File: config.mk
export PLATFORM = asap7
export DESIGN_NAME = ahb_sram_slave
export DESIGN_NICKNAME = d
export VERILOG_FILES = /design/src/rtl/ahb_sramc_pkg.sv /design/src/rtl/ahb_lane_decode.sv /design/src/rtl/ahb_sram_slave.sv
export SDC_FILE = /design/constraint.sdc
export NUM_CORES = 1
export LEC_CHECK = 0
export BUFFER_PORTS_ARGS = -buffer_cell BUFx2_ASAP7_75t_R
export CAP_MARGIN = 20
export CORE_MARGIN = 1
export CORE_UTILIZATION = 40
export CORNER = WC
export CTS_CLUSTER_SIZE = 10
export DETAILED_ROUTE_END_ITERATION = 12
export PLACE_DENSITY = 0.94
export SYNTH_ARGS = -nofsm -noshare
export SYNTH_HDL_FRONTEND = slang
export SYNTH_HIERARCHICAL = 1
export SYNTH_MINIMUM_KEEP_SIZE = 0
export SYNTH_SLANG_ARGS = --single-unit
export TNS_END_PERCENT = 1
File: constraint.sdc
# times in ps, capacitances in fF
create_clock -name hclk -period 380 [get_ports hclk]
set_input_delay 19 -clock hclk [delete_from_list [all_inputs] [get_ports hclk]]
set_output_delay 19 -clock hclk [all_outputs]
set_load 2 [all_outputs]
File: src/rtl/ahb_sramc_pkg.sv
// Shared types and constants for the AHB-Lite SRAM slave.
//   htrans_e : AHB transfer types
//   hsize_e  : supported transfer sizes
//   hresp_e  : slave response codes
//   state_e  : slave control state
package ahb_sramc_pkg;

  localparam int NUM_LANES  = 4;
  localparam int NUM_GROUPS = 2;

  typedef enum logic [1:0] {
    HTRANS_IDLE   = 2'b00,
    HTRANS_BUSY   = 2'b01,
    HTRANS_NONSEQ = 2'b10,
    HTRANS_SEQ    = 2'b11
  } htrans_e;

  typedef enum logic [2:0] {
    HSIZE_BYTE = 3'd0,
    HSIZE_HALF = 3'd1,
    HSIZE_WORD = 3'd2
  } hsize_e;

  typedef enum logic [1:0] {
    HRESP_OKAY  = 2'b00,
    HRESP_ERROR = 2'b01
  } hresp_e;

  typedef enum logic [1:0] {
    ST_IDLE,
    ST_WR,
    ST_ERR1,
    ST_ERR2
  } state_e;

endpackage

File: src/rtl/ahb_lane_decode.sv
// Combinational byte-lane decode for a 32-bit AHB transfer.
//   size    : hsize of the transfer
//   addr_lo : haddr[1:0]
//   lanes   : active byte lanes (zero when illegal)
//   illegal : unsupported size or misaligned address
module ahb_lane_decode
  import ahb_sramc_pkg::*;
(
  input  logic [2:0] size,
  input  logic [1:0] addr_lo,
  output logic [3:0] lanes,
  output logic       illegal
);

  always_comb begin
    lanes   = 4'b0000;
    illegal = 1'b0;
    case (size)
      HSIZE_BYTE: lanes = 4'b0001 << addr_lo;
      HSIZE_HALF: begin
        lanes   = addr_lo[1] ? 4'b1100 : 4'b0011;
        illegal = addr_lo[0];
      end
      HSIZE_WORD: begin
        lanes   = 4'b1111;
        illegal = (addr_lo != 2'b00);
      end
      default: illegal = 1'b1;
    endcase
    if (illegal) lanes = 4'b0000;
  end

endmodule

File: src/rtl/ahb_sram_slave.sv
// AHB-Lite slave in front of 8 single-port 8Kx8 SRAM banks (2 groups x 4 lanes).
//   hclk/hreset        : clock, synchronous active-high reset
//   hsel..hwdata       : AHB-Lite slave inputs
//   hready_resp/hresp  : slave ready and response
//   hrdata             : read data (zero outside a read data phase)
//   sram_ce/we/addr    : bank strobes, bank index = group*4 + lane
//   sram_wdata         : lane k feeds banks k and k+4
//   sram_rdata_g0/g1   : per-group read data, one cycle after the strobe
module ahb_sram_slave
  import ahb_sramc_pkg::*;
#(
  parameter int ADDR_WIDTH      = 32,
  parameter int DATA_WIDTH      = 32,
  parameter int SRAM_ADDR_WIDTH = 13,
  parameter int SRAM_DATA_WIDTH = 8,
  parameter int HSIZE_WIDTH     = 3,
  parameter int HTRANS_WIDTH    = 2,
  parameter int HRESP_WIDTH     = 2
) (
  input  logic                       hclk,
  input  logic                       hreset,
  input  logic                       hsel,
  input  logic [ADDR_WIDTH-1:0]      haddr,
  input  logic [HTRANS_WIDTH-1:0]    htrans,
  input  logic [HSIZE_WIDTH-1:0]     hsize,
  input  logic [2:0]                 hburst,
  input  logic                       hwrite,
  input  logic                       hready,
  input  logic [DATA_WIDTH-1:0]      hwdata,
  output logic                       hready_resp,
  output logic [HRESP_WIDTH-1:0]     hresp,
  output logic [DATA_WIDTH-1:0]      hrdata,
  output logic [7:0]                 sram_ce,
  output logic                       sram_we,
  output logic [SRAM_ADDR_WIDTH-1:0] sram_addr,
  output logic [DATA_WIDTH-1:0]      sram_wdata,
  input  logic [DATA_WIDTH-1:0]      sram_rdata_g0,
  input  logic [DATA_WIDTH-1:0]      sram_rdata_g1
);

  state_e                     state, state_nxt;
  logic                       rd_pend, rd_pend_nxt;
  logic                       rst_dly;
  logic                       cap_wr;
  logic                       decode_en;

  logic [3:0]                 wr_lanes_p1;
  logic                       wr_group_p1;
  logic [SRAM_ADDR_WIDTH-1:0] wr_word_p1;
  logic                       rd_group_p1;

  logic [3:0]                 lanes;
  logic                       illegal;
  logic [3:0]                 ce_lanes;
  logic                       ce_group;

  // Outputs stay quiet during reset and for one cycle after it.
  logic hold;
  assign hold = hreset | rst_dly;

  logic                       grp;
  logic [SRAM_ADDR_WIDTH-1:0] word;
  logic                       accept;
  logic                       rd_req;
  assign grp    = haddr[15];
  assign word   = haddr[2 +: SRAM_ADDR_WIDTH];
  assign accept = hsel & hready & htrans[1] & ~hold;
  // Read presented during a write data phase; independent of hready.
  assign rd_req = hsel & htrans[1] & ~hwrite;

  logic unused_bits;
  assign unused_bits = ^{haddr[ADDR_WIDTH-1:16], htrans[0], hburst};

  ahb_lane_decode u_lane_decode (
    .size    (hsize),
    .addr_lo (haddr[1:0]),
    .lanes   (lanes),
    .illegal (illegal)
  );

  always_ff @(posedge hclk) begin
    if (hreset) begin
      state   <= ST_IDLE;
      rd_pend <= 1'b0;
      rst_dly <= 1'b1;
    end else begin
      state   <= state_nxt;
      rd_pend <= rd_pend_nxt;
      rst_dly <= 1'b0;
    end
  end

  // Stage p1: address-phase info held for the following data phase.
  always_ff @(posedge hclk) begin
    if (cap_wr) begin
      wr_lanes_p1 <= lanes;
      wr_group_p1 <= grp;
      wr_word_p1  <= word;
    end
    if (rd_pend_nxt) rd_group_p1 <= grp;
  end

  always_comb begin
    state_nxt   = state;
    rd_pend_nxt = 1'b0;
    cap_wr      = 1'b0;
    decode_en   = 1'b0;
    ce_lanes    = 4'b0000;
    ce_group    = 1'b0;
    sram_we     = 1'b0;
    sram_addr   = '0;
    sram_wdata  = '0;
    hready_resp = 1'b1;
    hresp       = HRESP_OKAY;

    case (state)
      ST_IDLE: decode_en = 1'b1;
      ST_WR: begin
        ce_lanes  = wr_lanes_p1;
        ce_group  = wr_group_p1;
        sram_we   = 1'b1;
        sram_addr = wr_word_p1;
        for (int k = 0; k < NUM_LANES; k++)
          sram_wdata[k*SRAM_DATA_WIDTH +: SRAM_DATA_WIDTH] =
            hwdata[k*SRAM_DATA_WIDTH +: SRAM_DATA_WIDTH];
        state_nxt = ST_IDLE;
        if (rd_req) begin
          // Stall so the read is strobed only after this write lands.
          hready_resp = 1'b0;
        end else if (accept) begin
          if (illegal) begin
            state_nxt = ST_ERR1;
          end else if (hwrite) begin
            cap_wr    = 1'b1;
            state_nxt = ST_WR;
          end
        end
      end
      ST_ERR1: begin
        hready_resp = 1'b0;
        hresp       = HRESP_ERROR;
        state_nxt   = ST_ERR2;
      end
      ST_ERR2: begin
        hresp     = HRESP_ERROR;
        decode_en = 1'b1;
      end
      default: state_nxt = ST_IDLE;
    endcase

    if (decode_en) begin
      state_nxt = ST_IDLE;
      if (accept) begin
        if (illegal) begin
          state_nxt = ST_ERR1;
        end else if (hwrite) begin
          cap_wr    = 1'b1;
          state_nxt = ST_WR;
        end else begin
          ce_lanes    = lanes;
          ce_group    = grp;
          sram_addr   = word;
          rd_pend_nxt = 1'b1;
        end
      end
    end

    if (hold) begin
      ce_lanes    = 4'b0000;
      sram_we     = 1'b0;
      sram_addr   = '0;
      sram_wdata  = '0;
      hready_resp = 1'b1;
      hresp       = HRESP_OKAY;
    end

    sram_ce = ce_group ? {ce_lanes, 4'b0000} : {4'b0000, ce_lanes};
  end

  always_comb begin
    hrdata = '0;
    if (rd_pend && !hold) hrdata = rd_group_p1 ? sram_rdata_g1 : sram_rdata_g0;
  end

endmodule

==> flow_metrics.py, run 1 <==
metrics = {
    "worst_setup_path": {
        "crit_path_start": "state[0]",
        "worstPathRequired_ps": 361,
        "worstReg2RegStart": "state[0]",
        "r2r_end": "wr_word_p1[3]",
        "rr_worst_depth": 6,
        "worstPathCellList": "BUFx3, OR4x1, INVx2, BUFx6f, AO22x1, BUFx2",
        "setup.worst_path.start_class": "flip-flop",
        "r2r_slack_ps": 44,
        "crit_end": "sram_addr[3]",
        "end_kind": "primary output",
        "slowest_delay_ps": 98,
        "slowest_stage": "DFFHQNx1",
        "crit_arrival_ps": 413,
        "critPathKind": "flip-flop to primary output",
        "crit_fanout": 15,
    },
    "synthesis": {
        "synth_cells": 314,
        "netlist_area_sq_um": 33.5,
        "synth_area_leaders": "AND2x2 (26%), DFFHQNx1 (20%), AO21x1 (11%)",
        "synth-seq-cells": 23,
        "synthDistinctLibCells": 32,
        "syn_area_per_cell_sq_um": 0.107,
        "syn_nets": 455,
        "synth_seq_area_share_pct": 20.0,
        "synth_top_cell_by_area": "AND2x2",
        "async_reset_ff_share_pct": 0,
        "synth_top_area_share_pct": 26.1,
        "ys_warn_count": 33,
        "ys.flop_type": "DFFHQNx1",
    },
    "cells_and_area": {
        "final_cell_area_sq_um": 53.9,
        "num_antenna_cells": 0,
        "syn2layout_area_growth_pct": 60.6,
        "fin_nets": 684,
        "drive_gt1_share_pct": 70.7,
    },
    "detailed_routing": {
        "ant_nets": 0,
        "firstDrtPassIters": 2,
        "drc": 0,
        "vias": 3658,
        "wl_per_cell_um": 1.82,
        "via_per_inst": 6.02,
        "drt_iter0_markers": 48,
        "totalWireLength_um": 1110,
    },
    "sta": {
        "skew_ps": 6.31,
        "finalCritPeriodShare_pct": 114,
        "worstMarginPinSlew_ps": 116,
        "hold_viol_final": 0,
        "fin_ws_ps": -51.8,
        "max_slew_margin_pct": 63.7,
        "fin_hold_ws_ps": 14.0,
        "finalMaxSlewViolations": 0,
        "rsz0062_at_grt": "true",
        "finalSetupTns_ps": -3003,
        "setup_viol": 87,
        "fmaxAchievable_mhz": 2320,
        "fin_crit_ps": 432,
    },
    "placed_design": {
        "routabilityCongestion": 0.544,
        "place_area_sq_um": 49.5,
        "portBuffers": 208,
        "dp_hpwl_um": 881,
    },
    "min_path": {
        "worstHoldPathType": "input port to flip-flop",
        "min_path_cells": 4,
    },
    "cts": {
        "cts-root-buf": "BUFx2",
        "clkTransAtPathRegs_ps": 61,
        "htreeDepth": 1,
        "cts_tree": "done",
        "cts_buffer_depth": 2,
        "cts-buffers-inserted": 3,
        "cts_num_sinks": 23,
        "clkLatencyLatePin_ps": 72,
    },
    "run": {
        "max-cap-violations": 0,
    },
    "power_and_ir_drop": {
        "leakage_nw": 995,
        "powerDensity_nw_per_um2": 3020,
        "ir_drop_uv": 1700,
    },
    "die": {
        "core_sq_um": 81.3,
        "pin_count": 230,
        "dieWidth_um": 11.2,
        "die_height_um": 11.2,
        "row_count": 33,
        "initial_core_util_pct": 41.2,
        "die_area_sq_um": 124,
    },
    "global_routing": {
        "grt_remaining_overflow": 0,
        "grt_pass1_wl_um": 1660,
        "grt_max_degree": 33,
        "grt_usage_pct": 10.1,
        "grt_pass1_vias": 3742,
    },
    "run_status": {
        "status": "complete, but fails checks",
        "violations": "negative setup slack",
    },
}
[cell usage after synthesis, types with 6 or more instances]
master,number
AND3x1,21
INVx1,28
BUFx2,12
BUFx6f,7
DFFHQNx1,23
NAND2x1,6
AO22x2,8
AND2x2,100
AO21x1,43
NOR2x1,12
OR3x1,7
AOI21x1,6
[flip-flops by register name, indices dropped and copies added (netlist names)]
name         flops
rd_group_p1      1
rd_pend          1
rst_dly          1
state            2
wr_group_p1      1
wr_lanes_p1      4
wr_word_p1      13
[worst max-delay path, delay by kind of cell, from the launching register on]
family	cells	cell delay (ps)
AO/OA/AOI/OAI	1	41
buffers and inverters	4	138
AND/OR/NAND/NOR	1	62
flip-flops	1	98
[through the flow]
stage | power, mW | util [%] | cells | setup WS [ps]
3_3_place_gp | 0.127 | 60.8 | 580 | -1.49
4_1_cts | 0.162 | 64.7 | 604 | -53.2
6_report | 0.162 | 66.2 | 608 | -51.8
2_1_floorplan | 0.108 | - | 314 | 31.9
3_5_place_dp | 0.128 | 60.8 | 580 | -2.65
5_1_grt | 0.168 | 66.2 | 608 | -67.0
[routing by layer]
| metal | vias to the layer above | track usage, % | wire length [um] | share of wire (%) |
|---|---|---|---|---|
| M1 | 1480 | - | - | - |
| M6 | 0 | 0 | 0 | 0 |
| M2 | 1742 | 19.2 | 330 | 30 |
| M5 | 0 | 4.92 | 103 | 9.3 |
| M7 | - | 0 | 0 | 0 |
| M3 | 308 | 21.4 | 519 | 47 |
| M4 | 128 | 3.76 | 153 | 14 |
[timing repair]
item,4_1_cts,5_1_grt
gates resized for setup,57,20
cloned,0,1
endpoints found under the hold margin,16,1
setup endpoints to repair,87,87
setup buffers,4,2
pin swaps,8,15
hold buffers,16,1
[final cells by class]
cell class                      instances  area, sq um
Clock buffer                            4        0.423
Multi-Input combinational cell        235         23.1
Sequential cell                        23         6.71
Inverter                               29         1.30
Tie cell                                1       0.0437
Tap cell                               66         1.92
Fill cell                             439         27.5
Timing Repair Buffer                  250         20.4
[worst min-delay path by stage]
stage | slack [ps] | end | startpoint
2_1_floorplan | 3 | rst_dly | hreset
3_3_place_gp | 35 | rst_dly | hreset
3_5_place_dp | 35 | rst_dly | hreset
4_1_cts | 0.007 | wr_group_p1 | haddr[15]
5_1_grt | 10 | wr_word_p1[2] | haddr[4]
6_report | 14 | wr_word_p1[12] | haddr[14]
[logic make-up after synthesis]
| family | synth area share [%] |
|---|---|
| AOI/OAI and AO/OA | 25.1 |
| xor gates and xnor gates | 1.00 |
| buffers and inverters | 12.7 |
| DFF | 20.0 |
| other | 0.130 |
| and+or+nand+nor | 41.1 |
[where the power goes]
group | switching (mW) | internal (mW) | leakage [nW]
Clock | 0.0169 | 0.0150 | 7.07
Combinational | 0.0258 | 0.0371 | 922
Sequential | 0.00245 | 0.0641 | 65.0
Total | 0.0452 | 0.116 | 995
[placed cells by master (no fill, tap or decap), types with 5 or more instances in the layout]
master,instances
BUFx2,191
AND2x2,96
AO21x1,43
BUFx3,42
INVx1,27
DFFHQNx1,23
AND3x1,21
BUFx6f,17
NOR2x1,12
AO22x2,8
OR3x1,7
AOI21x1,6
NAND2x1,5
AO22x1,5
Power figures use the tool's default switching activity.
==> inputs of run 2 (changes only) <==
PLACE_DENSITY = unset   (was 0.94)
PLACE_DENSITY_LB_ADDON = 0.3   (was unset)
==> run 2 against run 1 <==
The flow still finishes with violations (negative setup slack). Final cell count is 0.16% lower. Maximum frequency is 1.5% lower. Design area is 0.16% lower. Highest routed layer unchanged. Clock-buffer cell count stayed put. Clock power is 22% lower. Largest cell class unchanged.
==> flow_metrics.py, run 2 (synthesis results as in run 1) <==
metrics = {
    "cells_and_area": {
        "regMostFlops": "wr_word_p1",
        "syn2layout_area_growth_pct": 60.3,
        "drive_gt1_share_pct": 70.8,
        "largestRegisters": "wr_word_p1 x13, wr_lanes_p1 x4, state x2",
        "final_util_pct": 66.1,
        "fin_nets": 683,
        "final_common_cell": "BUFx2",
        "largest_reg_flops": 13,
        "layout_common_cells": "BUFx2 (190), AND2x2 (96), AO21x1 (43), BUFx3 (41), INVx1 (27)",
        "num_antenna_cells": 0,
    },
    "worst_setup_path": {
        "setup.worst_path.start_class": "flip-flop",
        "crit_arrival_ps": 420,
        "end_kind": "primary output",
        "slowest_stage": "DFFHQNx1",
        "crit_buf_inv": 2,
        "worstPathCellList": "XOR2x2, BUFx6f, OR3x1, OA22x2, NOR2x1, BUFx3",
        "crit_fanout": 4,
        "critPathKind": "flip-flop to primary output",
        "cp.depth": 6,
        "crit_family": "flip-flops",
        "worstPathRequired_ps": 361,
        "rr_worst_depth": 6,
        "slowest_delay_ps": 103,
    },
    "sta": {
        "fin_hold_ws_ps": 14.6,
        "fin_crit_ps": 439,
        "finalCritPeriodShare_pct": 115,
        "finalSetupTns_ps": -3134,
        "skew_ps": 8.27,
        "setup_viol": 87,
        "finalMaxSlewViolations": 0,
        "hold_viol_final": 0,
        "max_slew_margin_pct": 63.5,
        "fmaxAchievable_mhz": 2280,
        "rsz0062_at_grt": "true",
        "worstMarginPinSlew_ps": 117,
        "fin_ws_ps": -58.6,
    },
    "global_routing": {
        "grt_max_degree": 33,
        "grt_pass1_wl_um": 1620,
        "grt.m3_usage_pct": 19.0,
        "grt_remaining_overflow": 0,
        "grt_pass1_vias": 3582,
        "busiest_layer": "M2",
        "grt_util_m4_pct": 3.85,
        "use_m2_pct": 20.5,
        "grt_usage_pct": 9.93,
    },
    "power_and_ir_drop": {
        "leakage_nw": 994,
        "powerDensity_nw_per_um2": 2880,
        "ir_drop_uv": 1510,
        "power.total_mw": 0.155,
    },
    "cts": {
        "htreeDepth": 1,
        "clkTransAtPathRegs_ps": 61,
        "cts_buffer_depth": 2,
        "clkLatencyLatePin_ps": 73,
        "cts_num_sinks": 23,
        "cts-buffers-inserted": 3,
        "cts_tree": "done",
        "cts-root-buf": "BUFx2",
    },
    "die": {
        "dieWidth_um": 11.2,
        "core_sq_um": 81.3,
        "pin_count": 230,
        "die_height_um": 11.2,
        "row_count": 33,
        "die_area_sq_um": 124,
        "initial_core_util_pct": 41.2,
    },
    "placed_design": {
        "portBuffers": 208,
        "dp_hpwl_um": 840,
        "routabilityCongestion": 0.552,
        "post-place-ws_ps": -7.46,
    },
    "detailed_routing": {
        "vias": 3596,
        "firstDrtPassIters": 3,
        "via_per_inst": 5.92,
        "ant_nets": 0,
        "wl_per_cell_um": 1.75,
        "drt_iter0_markers": 102,
        "totalWireLength_um": 1060,
        "drc": 0,
    },
    "run_status": {
        "violations": "negative setup slack",
        "status": "complete, but fails checks",
    },
    "run": {
        "max-cap-violations": 0,
    },
    "min_path": {
        "min_path_cells": 4,
        "worstHoldPathType": "input port to flip-flop",
    },
}
## run 2: worst reg2reg max path: stages, from the launching register on
cell,delay (ps)
DFFHQNx1,99
BUFx3,40
BUFx2,30
NAND2x1,43
BUFx6f,52
AND3x1,45
AO21x1,26
## run 2: metal layers
layer | wire length [um] | up-vias
M7 | 0 | -
M6 | 0 | 0
M5 | 114 | 0
M4 | 139 | 132
M3 | 460 | 295
M2 | 350 | 1689
M1 | - | 1480
## run 2: path summary, 6_finish.rpt
kind                    start             to  slack [ps]
hold reg to reg   wr_group_p1    wr_group_p1          78
setup / recovery     state[1]     sram_ce[2]         -59
hold / removal       haddr[4]  wr_word_p1[2]          15
setup reg to reg     state[0]  wr_word_p1[7]          31
## run 2: stage by stage
| step | area, sq um | cells |
|---|---|---|
| global route | 53.8 | 607 |
| detailed placement | 49.5 | 581 |
| global placement | 49.5 | 581 |
| CTS | 52.5 | 605 |
| floorplan | 33.5 | 314 |
| finish | 53.8 | 607 |
## run 2: final cells by class
type	instances	area, sq um
Tie cell	1	0.0437
Sequential cell	23	6.71
Multi-Input combinational cell	235	23.1
Tap cell	66	1.92
Timing Repair Buffer	249	20.4
Inverter	29	1.30
Clock buffer	4	0.292
Fill cell	458	27.5
## run 2: where the power goes
part | total, mW | internal (mW) | switching, mW | leakage (nW)
Combinational | 0.0634 | 0.0373 | 0.0252 | 926
Sequential | 0.0666 | 0.0641 | 0.00242 | 65.0
Clock | 0.0248 | 0.00837 | 0.0164 | 3.77
## run 2: timing repair
item,4_1_cts,5_1_grt
hold endpoints to repair,17,0
resized for setup,56,25
pin swaps,11,17
setup buffers,3,1
cloned,0,1
setup endpoints to repair,86,87
hold buffers,17,0
==> inputs of run 3 (changes only) <==
GPL_TIMING_DRIVEN = 0   (was unset)
PLACE_DENSITY = 0.82   (was unset)
PLACE_DENSITY_LB_ADDON = unset   (was 0.3)
==> run 3 against run 2 <==
The run still ends with negative setup slack unresolved. Flip-flop and latch count did not move. Highest routed layer unchanged. Combinational power increased by 3%. Clock-buffer cell count unchanged. Register-to-register slack got worse by 2 ps. Total power is 1.6% higher. Clock power about the same. Non-clock buffer count grew 9. Sequential power barely moved. Utilization rose by 3.6 points. Critical path depth stayed put. Final cell count increased by 1.5%.
==> flow_metrics.py, run 3 (synthesis results as in run 1) <==
metrics = {
    "detailed_routing": {
        "firstDrtPassIters": 4,
        "totalWireLength_um": 1110,
        "wl_per_cell_um": 1.81,
        "drc": 0,
        "ant_nets": 0,
        "vias": 3677,
        "via_per_inst": 5.97,
        "drt_iter0_markers": 24,
    },
    "cts": {
        "cts_buffer_depth": 2,
        "clkLatencyLatePin_ps": 72,
        "htreeDepth": 1,
        "cts_tree": "done",
        "clkTransAtPathRegs_ps": 60,
        "cts-buffers-inserted": 3,
        "cts_num_sinks": 23,
        "cts-root-buf": "BUFx2",
    },
    "power_and_ir_drop": {
        "combPwrFrac_pct": 41.5,
        "power.total_mw": 0.157,
        "intPower_mw": 0.112,
        "pwr-share-seq_pct": 42.6,
        "p_switching_mw": 0.0444,
        "ir_drop_uv": 1290,
        "pwr-share-clk_pct": 15.9,
        "leakage_nw": 1160,
        "swShare_pct": 28.2,
        "powerDensity_nw_per_um2": 2770,
    },
    "sta": {
        "rsz0062_at_grt": "true",
        "hold_viol_final": 0,
        "finalSetupTns_ps": -3132,
        "fmaxAchievable_mhz": 2300,
        "max_slew_margin_pct": 64.3,
        "skew_ps": 6.52,
        "worstMarginPinSlew_ps": 114,
        "setup_viol": 84,
        "fin_ws_ps": -55.2,
        "finalCritPeriodShare_pct": 115,
        "fin_crit_ps": 435,
        "finalMaxSlewViolations": 0,
    },
    "min_path": {
        "hp-start": "haddr[15]",
        "min_path_cells": 4,
        "worstHoldPathType": "input port to flip-flop",
        "worstHoldEndpoint": "wr_group_p1",
    },
    "die": {
        "row_count": 33,
        "pin_count": 230,
        "die_height_um": 11.2,
        "initial_core_util_pct": 41.2,
        "core_sq_um": 81.3,
        "dieWidth_um": 11.2,
        "die_area_sq_um": 124,
    },
    "placed_design": {
        "place_area_sq_um": 50.3,
        "portBuffers": 204,
        "routabilityCongestion": 0.559,
        "dp_hpwl_um": 896,
    },
    "cells_and_area": {
        "largest_reg_flops": 13,
        "syn2layout_area_growth_pct": 69.2,
        "regMostFlops": "wr_word_p1",
        "largestRegisters": "wr_word_p1 x13, wr_lanes_p1 x4, state x2",
        "final_cell_area_sq_um": 56.7,
        "drive_gt1_share_pct": 71.8,
        "final_common_cell": "BUFx2",
        "fin_nets": 692,
        "layout_common_cells": "BUFx2 (182), AND2x2 (99), BUFx6f (58), AO21x1 (43), INVx1 (26)",
        "num_antenna_cells": 0,
    },
    "worst_setup_path": {
        "crit_fanout": 4,
        "critPathKind": "flip-flop to primary output",
        "setup.worst_path.start_class": "flip-flop",
        "r2r_slack_ps": 29,
        "worstReg2RegStart": "state[1]",
        "crit_arrival_ps": 416,
        "slowest_stage": "DFFHQNx1",
        "worstPathRequired_ps": 361,
        "end_kind": "primary output",
        "slowest_delay_ps": 108,
        "r2r_end": "wr_word_p1[1]",
        "rr_worst_depth": 6,
        "worstPathCellList": "XOR2x2, BUFx6f, OR3x1, OA22x2, NOR2x1, BUFx3",
    },
    "global_routing": {
        "grt_pass1_wl_um": 1740,
        "grt_remaining_overflow": 0,
        "grt_pass1_vias": 3792,
        "grt_max_degree": 13,
        "grt_usage_pct": 10.6,
    },
    "run_status": {
        "violations": "negative setup slack",
        "status": "complete, but fails checks",
    },
    "run": {
        "max-cap-violations": 0,
    },
}
-- run 3: worst max-delay path, delay by kind of cell, from the launching register on --
family | cells | cell delay [ps]
AND/OR/NAND/NOR | 2 | 63
AO/OA/AOI/OAI | 1 | 46
flip-flops | 1 | 108
buffers and inverters | 2 | 64
XOR/XNOR | 1 | 62
-- run 3: what timing repair did --
item,in CTS,in global routing
setup endpoints to repair,85,87
endpoints found under the hold margin,16,0
pin swaps,11,11
cloned,1,0
gates resized for setup,116,6
hold buffers,16,0
setup buffers,11,0
-- run 3: per-layer routing --
metal,up-vias,routed length [um],GRT usage (%)
M1,1497,-,-
M2,1763,352,20.6
M3,297,506,22.1
M4,120,150,4.02
M5,0,103,5.05
M6,0,0,0
M7,-,0,0
-- run 3: how the worst max path moves through the flow --
stage	start	to	slack, ps
global route	state[0]	sram_addr[3]	-68
detailed placement	haddr[0]	sram_addr[10]	-34
finish	state[0]	sram_ce[3]	-55
CTS	state[0]	sram_ce[3]	-52
floorplan	haddr[1]	sram_addr[10]	32
global placement	haddr[0]	sram_addr[11]	-26
-- run 3: power by group through the flow --
stage,combinational [mW],sequential (mW),clock [mW]
after floorplan,0.0393,0.0690,0
after global placement,0.0589,0.0692,0
after detailed placement,0.0598,0.0693,0
after CTS,0.0652,0.0669,0.0251
after global routing,0.0686,0.0673,0.0264
final,0.0653,0.0669,0.0250
-- run 3: area by class of cell --
class / count / area, sq um
Fill cell: 439 / 24.6
Multi-Input combinational cell: 234 / 22.7
Timing Repair Buffer: 231 / 20.4
Sequential cell: 23 / 6.71
Buffer: 27 / 3.34
Tap cell: 66 / 1.92
Inverter: 29 / 1.31
Clock buffer: 4 / 0.292
Timing Repair inverter: 1 / 0.0583
Tie cell: 1 / 0.0437
-- run 3: metrics by stage --
stage               util (%)  instances  setup slack [ps]  hold WS [ps]
global placement        61.9        584             -26.2          33.4
floorplan                  -        314              31.9          2.98
finish                  69.8        616             -55.2          1.95
global route            69.8        616             -68.2          1.61
CTS                     69.6        616             -52.4        0.0952
detailed placement      61.9        584             -34.4          33.8
